<file path="src/rtl/alu_issue_ctrl.sv">
// alu_issue_ctrl
// ---------------------------------------------------------------------------
// Issue-side controller for the arithmetic execute unit. It takes one ready
// operation from the reservation station and pulses start to the execute
// unit. It waits for the done pulse, then holds the tagged result on the CDB
// until the arbiter grants it. Only one operation is in flight at a time.
//
// Optional feature macro: ALU_ISSUE_WDOG_EN
//   When this macro is defined, a watchdog counts the cycles spent in WAIT and
//   DRAIN. After TIMEOUT_CYCLES cycles without done, it sets the sticky
//   wdog_err flag and returns the controller to IDLE with no broadcast.
//   When the macro is undefined, wdog_err is tied to 0.
//
// Ports
//   clk, rst                     clock, asynchronous active-low reset
//   in_valid/in_ready            reservation-station handshake
//   in_op/in_vala/in_valb/
//   in_valhw/in_tag              operation captured on accept
//   flush                        squash of the in-flight operation
//   start                        one-cycle start pulse to the execute unit
//   ALUop/alu_vala/alu_valb/
//   alu_valhw                    operands held for the execute unit
//   res/done                     execute unit result and completion pulse
//   cdb_valid/cdb_ready          CDB request and grant
//   cdb_tag/cdb_data             broadcast tag and result
//   wdog_err                     sticky watchdog error flag
// ---------------------------------------------------------------------------
module alu_issue_ctrl #(
    parameter int TAG_W          = 4,
    parameter int TIMEOUT_CYCLES = 64
) (
    input  logic             clk,
    input  logic             rst,
    input  logic             in_valid,
    output logic             in_ready,
    input  logic [4:0]       in_op,
    input  logic [63:0]      in_vala,
    input  logic [63:0]      in_valb,
    input  logic [5:0]       in_valhw,
    input  logic [TAG_W-1:0] in_tag,
    input  logic             flush,
    output logic             start,
    output logic [4:0]       ALUop,
    output logic [63:0]      alu_vala,
    output logic [63:0]      alu_valb,
    output logic [5:0]       alu_valhw,
    input  logic [63:0]      res,
    input  logic             done,
    output logic             cdb_valid,
    input  logic             cdb_ready,
    output logic [TAG_W-1:0] cdb_tag,
    output logic [63:0]      cdb_data,
    output logic             wdog_err
);

    typedef enum logic [2:0] {
        IDLE  = 3'd0,
        ISSUE = 3'd1,
        WAIT  = 3'd2,
        DRAIN = 3'd3,
        BCAST = 3'd4
    } state_t;

    state_t state_q, state_d;

    logic [4:0]       op_q;
    logic [63:0]      vala_q;
    logic [63:0]      valb_q;
    logic [5:0]       valhw_q;
    logic [TAG_W-1:0] tag_q;
    logic [63:0]      data_q;
    logic             wdog_fire;

    wire accept    = (state_q == IDLE) && in_valid;
    // The result is kept only if it arrives in WAIT with no flush in the
    // same cycle. A flush on the same cycle as done discards the result.
    wire keep_res  = (state_q == WAIT) && done && !flush;

`ifdef ALU_ISSUE_WDOG_EN
    localparam int CNT_W = $clog2(TIMEOUT_CYCLES + 1);

    logic [CNT_W-1:0] wdog_cnt;
    logic             wdog_err_q;

    // A done pulse on the final count wins over the timeout.
    assign wdog_fire = ((state_q == WAIT) || (state_q == DRAIN)) && !done &&
                       (wdog_cnt == CNT_W'(TIMEOUT_CYCLES - 1));

    // The counter restarts whenever the state changes. So entering WAIT, and
    // moving from WAIT into DRAIN, both begin a fresh count.
    always_ff @(posedge clk or negedge rst) begin
        if (!rst) begin
            wdog_cnt   <= '0;
            wdog_err_q <= 1'b0;
        end else begin
            if (state_d != state_q)
                wdog_cnt <= '0;
            else if ((state_q == WAIT) || (state_q == DRAIN))
                wdog_cnt <= wdog_cnt + CNT_W'(1);
            if (wdog_fire)
                wdog_err_q <= 1'b1;
        end
    end

    assign wdog_err = wdog_err_q;
`else
    logic unused_timeout;
    assign unused_timeout = ^TIMEOUT_CYCLES;
    assign wdog_fire      = 1'b0;
    assign wdog_err       = 1'b0;
`endif

    always_ff @(posedge clk or negedge rst) begin
        if (!rst)
            state_q <= IDLE;
        else
            state_q <= state_d;
    end

    always_comb begin
        state_d = state_q;
        unique case (state_q)
            IDLE:    if (in_valid) state_d = ISSUE;
            // start pulses in ISSUE whether or not a flush is present.
            ISSUE:   state_d = flush ? DRAIN : WAIT;
            WAIT: begin
                if (done)
                    state_d = flush ? IDLE : BCAST;
                else if (flush)
                    state_d = DRAIN;
            end
            // The execute unit cannot abort, so wait for its done and drop it.
            DRAIN:   if (done) state_d = IDLE;
            BCAST:   if (cdb_ready || flush) state_d = IDLE;
            default: state_d = IDLE;
        endcase
        if (wdog_fire)
            state_d = IDLE;
    end

    // Operand and result holding registers
    always_ff @(posedge clk or negedge rst) begin
        if (!rst) begin
            op_q    <= '0;
            vala_q  <= '0;
            valb_q  <= '0;
            valhw_q <= '0;
            tag_q   <= '0;
            data_q  <= '0;
        end else begin
            if (accept) begin
                op_q    <= in_op;
                vala_q  <= in_vala;
                valb_q  <= in_valb;
                valhw_q <= in_valhw;
                tag_q   <= in_tag;
            end
            if (keep_res)
                data_q <= res;
        end
    end

    assign in_ready  = (state_q == IDLE);
    assign start     = (state_q == ISSUE);
    assign cdb_valid = (state_q == BCAST);
    assign ALUop     = op_q;
    assign alu_vala  = vala_q;
    assign alu_valb  = valb_q;
    assign alu_valhw = valhw_q;
    assign cdb_tag   = tag_q;
    assign cdb_data  = data_q;

endmodule

</file>
<file path="config.mk">
export PLATFORM = asap7
export DESIGN_NAME = alu_issue_ctrl
export DESIGN_NICKNAME = d
export VERILOG_FILES = /design/src/rtl/alu_issue_ctrl.sv
export SDC_FILE = /design/constraint.sdc
export NUM_CORES = 1
export LEC_CHECK = 0
export ABC_AREA = 1
export ABC_CLOCK_PERIOD_IN_PS = 350
export BUFFER_PORTS_ARGS = -buffer_cell BUFx4_ASAP7_75t_R
export CAP_MARGIN = 25
export CORE_MARGIN = 1
export CORE_UTILIZATION = 30
export CORNER = TC
export DETAILED_ROUTE_END_ITERATION = 12
export GPL_TIMING_DRIVEN = 0
export PLACE_DENSITY = 0.53
export SETUP_SLACK_MARGIN = 50.0
export SYNTH_ARGS = -nofsm -noshare
export SYNTH_HDL_FRONTEND = slang
export SYNTH_SLANG_ARGS = --single-unit
</file>
<file path="constraint.sdc">
# times in ps, capacitances in fF
create_clock -name clk -period 350 [get_ports clk]
set_clock_uncertainty 10 [all_clocks]
set_input_delay 87.5 -clock clk [delete_from_list [all_inputs] [get_ports clk]]
set_output_delay 87.5 -clock clk [all_outputs]
set_load 1 [all_outputs]
</file>
==> qor.yml, run 1 <==
overflow: 0
crit_fanout: 2
fin_nets: 1881
die_y_um: 23.1
dieArea_um2: 534
power.total_mw: 3.93
cts_tree: "built"
clock-sinks: 210
p_leak_nw: 162
wire_per_inst_um: 2.26
placed_area_um2: 191
hold_violations: 0
grt_pass1_vias: 10635
wl_m2_um: 1420
vdd_ir_drop_max_mv: 6.08
first_pass_iters: 4
grt_pass1_wl_um: 6110
via_per_inst: 6.12
path_cells: "NAND2x2 > NOR2x2 > BUFx6f > BUFx12f > BUFx12f > BUFx6f"
worstSetupPathType: "flip-flop to output pin"
setup_viol: 3
fin_ws_ps: -24.7
synth-seq-cells: 210
max_freq_mhz: 2670
dp_hpwl_um: 3110
failed_checks: "setup timing"
dieWidth_um: 23.1
drc: 0
portBuffers: 421
vias: 11247
yosysTopAreaCellShare: 0.595
rsz0062_at_grt: "yes"
syn_inst: 931
syn_area_per_cell_um2: 0.144
maxCapViolations: 0
worst-endpoint-arrival_ps: 277
synth_top_area_cell: "DFFASRHQNx1"
yosysSeqAreaShare: 0.595
status: "finished, violations left"
max-slew-margin-rel: 0.241
route.m4.wl_um: 568
slowest_stage: "DFFASRHQNx1"
final_area_um2: 209
finalSetupTns_ps: -51.1
yosys_warnings: 1
layout_common_cells: "BUFx4, DFFASRHQNx1, TIEHIx1"
hold_class: "input pin to flip-flop"
cts_max_path_buffers: 3
area_delta_synth_final_pct: 56.2
worst_pin_slew_ps: 243
cts_root_buf: "BUFx4"
final_util: 0.477
maxSlewViolCount: 0
fin_crit_sh: 1.07
ant_nets: 0
ys_types: 19
layout_min_cycle_time_ps: 375
cp-end-kind: "output pin"
clkTransAtPathRegs_ps: 15
cts-buffers-inserted: 28
start_kind: "flip-flop"
dp_slack_ps: 16.4
clkLatencyLatePin_ps: 99
drive_gt1_frac: 0.383
power_per_cell_area_nw_per_um2: 18800
drt-initial-drc-count: 160
wl_m3_um: 1710
wl_um: 4160
required_ps: 253
start_util: 0.306
coreArea_um2: 438
synth_area_leaders: "DFFASRHQNx1, AND3x1, AO21x1"
synth_area_um2: 134
n_antenna_cell: 0
ioPinCount: 424
htreeDepth: 1
max_stage_delay_ps: 70
layout_commonest_cell: "BUFx4"
path_buf_inv: 4
row_count: 77
place.gp.congestion: 0.565
grt_usage: 0.0910
grt_max_degree: 81
crit_family: "flip-flops"
## flip-flops by register name, indices dropped and copies added (netlist names)
register,count
alu_vala,64
alu_valb,64
cdb_data,64
alu_valhw,6
ALUop,5
cdb_tag,4
state_q,3
## final timing paths
path / startpoint / to / slack, ps / depth (start not counted)
min in group asynchronous: rst / cdb_data[53]$_DFFE_PN0P_ / 13 / 3
worst max-delay path: state_q[2]$_DFFE_PN0P_ / in_ready / -25 / 6
max in group asynchronous: rst / alu_vala[20]$_DFFE_PN0P_ / 166 / 4
worst min-delay path: flush / state_q[0]$_DFFE_PN0P_ / 11 / 3
worst min register to register: cdb_data[22]$_DFFE_PN0P_ / cdb_data[22]$_DFFE_PN0P_ / 62 / 2
worst max register to register: state_q[2]$_DFFE_PN0P_ / cdb_data[25]$_DFFE_PN0P_ / 59 / 8
## worst register-to-register path: cells and delay by family, from the launching register on
kind	cells	stage delay [ps]
simple gates	3	57
flops	1	70
compound gates	1	28
buf+inv	4	106
## report_power, final
group | internal (mW) | switching, mW
sequential | 1.16 | 0.105
combinational | 1.16 | 0.894
clock | 0.353 | 0.256
total | 2.67 | 1.25
## routing by layer
metal  share of wire  vias to the layer above  GRT usage
M3              0.41                      742      0.156
M7                 0                        -          0
M4              0.14                      320     0.0557
M2              0.34                     5968      0.186
M1                 -                     4211          -
M6                 0                        0          0
M5              0.11                        6     0.0599
## repair_timing
item                                    4_1_cts  5_1_grt
setup buffers                                49       23
endpoints found under the hold margin        57        0
hold buffers                                  3        0
pin swaps                                     2        1
endpoints found under the setup margin      182      210
gates resized for setup                     187       77
## area by class of cell
| type | instances | area, µm² |
|---|---|---|
| buffer | 70 | 6.08 |
| clock buffer | 46 | 6.71 |
| clock inverter | 1 | 0.0875 |
| fill | 2361 | 229 |
| inverter | 212 | 9.65 |
| multi-input combinational | 437 | 38.8 |
| sequential | 210 | 79.6 |
| tap | 154 | 4.49 |
| tie | 211 | 9.23 |
| timing repair buffer | 498 | 54.3 |
## Yosys cell counts
master / count
NOR2x1: 5
AOI21x1: 3
NAND3x1: 2
INVx1: 211
DFFASRHQNx1: 210
BUFx6f: 5
NAND2x2: 3
NAND2x1: 5
TIELOx1: 1
TIEHIx1: 1
BUFx3: 15
BUFx12f: 2
NOR2x2: 1
AND3x1: 208
INVx2: 1
BUFx2: 48
OAI21x1: 2
AO21x1: 207
OR4x1: 1
## cells by family after synthesis
group                  count (synthesis)  synth area share
other                                  2          0.000654
AO/OA/AOI/OAI                        212             0.140
AND/OR/NAND/NOR                      225             0.150
flip-flops                           210             0.595
buffers and inverters                282             0.115
## metrics by stage
stage	hold WS [ps]	std cells
floorplan	56.3	1140
global placement	59.7	1715
detailed placement	59.6	1717
CTS	6.39	1816
global route	2.91	1839
finish	11.4	1839
Power figures use the tool's default switching activity.
==> run 2: changes to the inputs <==
ABC_AREA = default   (was 1)
==> run 2 against run 1 <==
First-iteration DRC count up 64%. Sequential power up 13%. Synthesized cell count down 1.2%. The flow now finishes without violations. Non-clock buffer count down 67. Via count down 4.1%.
==> qor.yml, run 2 <==
status: "complete, no violations"
htreeDepth: 1
die_y_um: 23.4
maxSlewViolCount: 0
row_count: 78
layout_common_cells: "BUFx4, INVx1, DFFASRHQNx1, TIEHIx1, AO21x1"
ant_nets: 0
synthXorXnorAreaFrac: 0
start_kind: "flip-flop"
multi_input_area_um2: 40.5
yosys_warnings: 1
rsz0062_at_grt: "yes"
worst-endpoint-arrival_ps: 233
overflow: 0
final_util: 0.449
cp.depth: 4
power.total_mw: 3.96
vias: 10784
n_antenna_cell: 0
layout_commonest_cell: "BUFx4"
power_per_cell_area_nw_per_um2: 19600
setup_viol: 0
crit_family: "buffers and inverters"
synth_area_um2: 137
timing.critical_path.mode_cell: "BUFx6f"
ioPinCount: 424
yosysTopAreaCellShare: 0.581
max_stage_delay_ps: 60
path_cells: "BUFx6f > BUFx12f > AND3x4 > BUFx6f"
m4_usage: 0.0622
synth_top_area_cell: "DFFASRHQNx1"
cts_tree: "built"
drt-initial-drc-count: 262
cp-end-kind: "output pin"
clkTransAtPathRegs_ps: 15
comb_power_share: 0.499
crit_fanout: 6
path_buf_inv: 3
fin_cells: 1740
grt_busiest_layer: "M2"
syn_area_per_cell_um2: 0.149
clock-sinks: 210
cts_root_buf: "BUFx8"
place.gp.congestion: 0.560
p_leak_nw: 150
grt_pass1_vias: 10115
regArea_um2: 79.6
fill_cells: 2310
reg2reg_depth: 7
maxCapViolations: 0
groute.layer.m3.usage: 0.153
grt_pass1_wl_um: 5990
placed_area_um2: 195
placed_cells: 1710
p_switching_mw: 1.27
cts-buffers-inserted: 14
vdd_ir_drop_max_mv: 6.90
worst_pin_slew_ps: 137
drc: 0
fin_nets: 1791
yosysSeqAreaShare: 0.581
required_ps: 253
slowest_stage: "DFFASRHQNx1"
synth_comb_area_leader: "simple AND/OR/NAND/NOR gates"
grt_max_degree: 80
dieWidth_um: 23.4
via_per_inst: 6.20
clockPowerShare: 0.139
synth_area_leaders: "DFFASRHQNx1, AO21x1, NOR2x1"
wl_um: 4070
grt_usage: 0.0875
hold_violations: 0
worstSetupPathType: "flip-flop to output pin"
synthAdderAreaFrac: 0
seq_power_share: 0.362
drive_gt1_frac: 0.374
clkLatencyLatePin_ps: 82
dp_hpwl_um: 3180
final_area_um2: 202
hold_class: "input pin to asynchronous set/reset pin"
start_util: 0.305
first_pass_iters: 4
fin_crit_sh: 0.943
synth_simple_gate_area_share: 0.152
synth-seq-cells: 210
wire_per_inst_um: 2.34
synthFlopType: "DFFASRHQNx1"
ys_top_cells_by_count: "INVx1, DFFASRHQNx1, AO21x1, NOR2x1, OA21x2"
swShare: 0.320
max_freq_mhz: 3030
layout_min_cycle_time_ps: 330
syn_inst: 920
portBuffers: 422
dieArea_um2: 546
area_delta_synth_final_pct: 47.3
finalSetupTns_ps: 0
async_flop_share: 1.00
synth_compound_area_frac: 0.143
ys_types: 20
cts_max_path_buffers: 3
p_int_mw: 2.69
synth.most_common_cell: "INVx1"
coreArea_um2: 449
max-slew-margin-rel: 0.572
m2_usage: 0.193
==> run 2: cell count changes in the layout (fill, tap and decap cells not counted), sizes merged, moves of 3 or more <==
cell,previous run,this run
NOR2,6,144
AOI21,3,0
NAND2,8,1
OR5,0,64
BUF,614,521
AND3,208,3
AO21,207,145
OA21,0,66
==> run 2: worst reg2reg max path: stages, from the launching register on <==
cell and delay, ps:
DFFASRHQNx1 59, BUFx6f 25, BUFx3 20, AND4x1 35
BUFx6f 25, BUFx4f 32, BUFx3 37, AO21x1 26
==> run 2: layout make-up <==
class | count | share of cell area
timing repair buffer | 433 | 0.224
inverter | 212 | 0.0460
sequential | 210 | 0.395
tie | 211 | 0.0458
buffer | 68 | 0.0404
clock buffer | 20 | 0.0250
clock inverter | 2 | 0.000723
multi-input combinational | 428 | 0.201
tap | 156 | 0.0226
==> run 2: path summary, 6_finish.rpt <==
kind                                          start  slack [ps]                        to
hold / removal                                  rst           7  alu_valb[51]$_DFFE_PN0P_
setup reg to reg             state_q[1]$_DFFE_PN0P_          58  alu_vala[20]$_DFFE_PN0P_
hold reg to reg            cdb_data[32]$_DFFE_PN0P_          62  cdb_data[32]$_DFFE_PN0P_
max in group asynchronous                       rst         186  cdb_data[35]$_DFFE_PN0P_
setup / recovery             state_q[1]$_DFFE_PN0P_          20                 cdb_valid
min in group clk                        in_vala[52]          21  alu_vala[52]$_DFFE_PN0P_
==> run 2: timing repair <==
action / 4_1_cts / 5_1_grt
endpoints found under the hold margin: 18 / 0
resized for setup: 13 / 6
setup endpoints to repair: 3 / 54
hold buffers: 1 / 0
pin swaps: 0 / 0
setup buffers: 6 / 1
==> run 2: cell families after synthesis <==
kind of cell    after synthesis
buf+inv                     280
simple gates                216
other cells                   2
flops                       210
compound gates              212
==> run 2: through the flow <==
stage,setup WS [ps],hold WS [ps]
after floorplan,105,56.3
after global placement,27.9,62.4
after detailed placement,49.1,61.6
after CTS,17.3,4.21
after global routing,13.0,1.32
final,20.0,6.89
==> run 2: power groups by stage <==
stage	logic [mW]	clock network (mW)	registers [mW]
2_1_floorplan	1.10	0	1.43
3_3_place_gp	1.94	0	1.45
3_5_place_dp	1.95	0	1.45
4_1_cts	1.99	0.562	1.44
5_1_grt	2.08	0.582	1.46
6_report	1.98	0.550	1.43
==> run 2: per-layer routing <==
metal | wire (µm) | vias to the layer above
M7 | 0 | -
M6 | 0 | 0
M5 | 250 | 2
M4 | 709 | 230
M3 | 1650 | 769
M2 | 1450 | 5782
M1 | - | 4001
==> run 3: changes to the inputs <==
CORE_UTILIZATION = 49   (was 30)
PLACE_DENSITY = 0.78   (was 0.53)
==> run 3 against run 2 <==
First-iteration DRC count is 11% lower. Register-to-register slack got worse by 7 ps. Cell count rose by 6.5%.
==> qor.yml, run 3 (synthesized netlist as in run 2, its figures left out) <==
status: "complete, no violations"
clock-sinks: 210
maxSlewViolCount: 0
r2r_start: "state_q[1]$_DFFE_PN0P_"
setup_viol: 0
rsz0062_at_grt: "yes"
hold_class: "input pin to flip-flop"
hold_violations: 0
wire_per_inst_um: 2.11
vias: 11572
max-slew-margin-rel: 0.433
via_per_inst: 6.25
max_freq_mhz: 2910
worstSetupPathType: "flip-flop to output pin"
cts_max_path_buffers: 3
placed_area_um2: 194
htreeDepth: 1
dieWidth_um: 18.7
power.total_mw: 4.37
dieArea_um2: 350
layout_commonest_cell: "BUFx4"
coreArea_um2: 275
area_delta_synth_final_pct: 57.8
overflow: 0
grt_pass1_vias: 10265
drive_gt1_frac: 0.436
dp_hpwl_um: 2910
cts_tree: "built"
clkLatencyLatePin_ps: 96
crit_fanout: 7
r2r-end: "cdb_data[41]$_DFFE_PN0P_"
drc: 0
grt_max_degree: 83
fin_cells: 1853
wl_um: 3920
first_pass_iters: 3
start_util: 0.498
grt_usage: 0.125
portBuffers: 422
placed_cells: 1675
layout_common_cells: "BUFx4, INVx1, DFFASRHQNx1, TIEHIx1, BUFx4f"
n_antenna_cell: 0
final_util: 0.786
grt_pass1_wl_um: 5540
fill_cells: 1303
drt-initial-drc-count: 232
vdd_ir_drop_max_mv: 15.6
final_area_um2: 216
die_y_um: 18.7
fin_crit_sh: 0.983
layout_min_cycle_time_ps: 344
cts-buffers-inserted: 25
clkTransAtPathRegs_ps: 16
cp-end-kind: "output pin"
ioPinCount: 424
reg2reg_slack_ps: 51
power_per_cell_area_nw_per_um2: 20200
required_ps: 253
reg2reg_depth: 8
place.gp.congestion: 0.565
cts_root_buf: "BUFx4"
start_kind: "flip-flop"
maxCapViolations: 0
startpoint: "state_q[2]$_DFFE_PN0P_"
crit_end: "cdb_valid"
p_leak_nw: 169
worst_pin_slew_ps: 181
ant_nets: 0
fin_nets: 1930
row_count: 61
worst-endpoint-arrival_ps: 246
## run 3: changes by cell type in the layout (fill, tap and decap cells not counted), moves of 14 or more
cell / change
BUFx8: +19
NOR2x1: -14
NOR2x2: +14
BUFx3: +112
BUFx4: -131
BUFx4f: +137
## run 3: worst min path at each step
stage | cells past startpoint | slack (ps) | to | start
2_1_floorplan | 0 | 56 | ALUop[0]$_DFFE_PN0P_ | rst
3_3_place_gp | 2 | 62 | cdb_data[22]$_DFFE_PN0P_ | cdb_data[22]$_DFFE_PN0P_
3_5_place_dp | 2 | 62 | cdb_data[61]$_DFFE_PN0P_ | cdb_data[61]$_DFFE_PN0P_
4_1_cts | 2 | 1 | alu_vala[10]$_DFFE_PN0P_ | rst
5_1_grt | 2 | 3 | alu_vala[40]$_DFFE_PN0P_ | in_vala[40]
6_report | 2 | 9 | alu_vala[22]$_DFFE_PN0P_ | in_vala[22]
## run 3: per-layer routing
metal | part of all wire | vias to the layer above | track usage | routed length, µm
M1 | - | 4287 | - | -
M2 | 0.29 | 6006 | 0.255 | 1150
M3 | 0.45 | 1011 | 0.232 | 1750
M4 | 0.18 | 268 | 0.0844 | 714
M5 | 0.076 | 0 | 0.0528 | 296
M6 | 0 | 0 | 0 | 0
M7 | 0 | - | 0 | 0
## run 3: timing repair
action,CTS,global route
cloned,0,8
setup buffers,25,102
hold buffers,1,1
resized for setup,16,180
hold endpoints to repair,51,2
setup endpoints to repair,23,370
pin swaps,1,3
## run 3: through the flow
step	setup slack [ps]	setup TNS, ps	hold slack (ps)
after global placement	45.9	0	61.7
after CTS	6.89	0	0.999
after global routing	-1.64	-1.98	3.42
after detailed placement	60.4	0	61.6
final	6.02	0	9.02
after floorplan	105	0	56.3
## run 3: area by class of cell
| cell class | count | area (µm²) | share of cell area |
|---|---|---|---|
| plain buffers | 68 | 8.38 | 0.0388 |
| clock buffers | 41 | 5.76 | 0.0267 |
| inverters | 212 | 9.29 | 0.0430 |
| multi-input cells | 428 | 41.3 | 0.191 |
| flip-flops and latches | 210 | 79.6 | 0.368 |
| well taps | 122 | 3.56 | 0.0165 |
| tie cells | 211 | 9.23 | 0.0427 |
| repair buffers | 561 | 59.0 | 0.273 |
## run 3: power by group
group	internal, mW	total, mW	switching (mW)	leakage [nW]
clock network	0.300	0.537	0.237	7.45
logic	1.45	2.42	0.965	125
registers	1.23	1.42	0.187	37.0
total	2.98	4.37	1.39	169
## run 3: critical path, stage by stage, from the launching register on
cell         delay, ps
DFFASRHQNx1         82
INVx1               21
AND3x4              30
BUFx6f              16
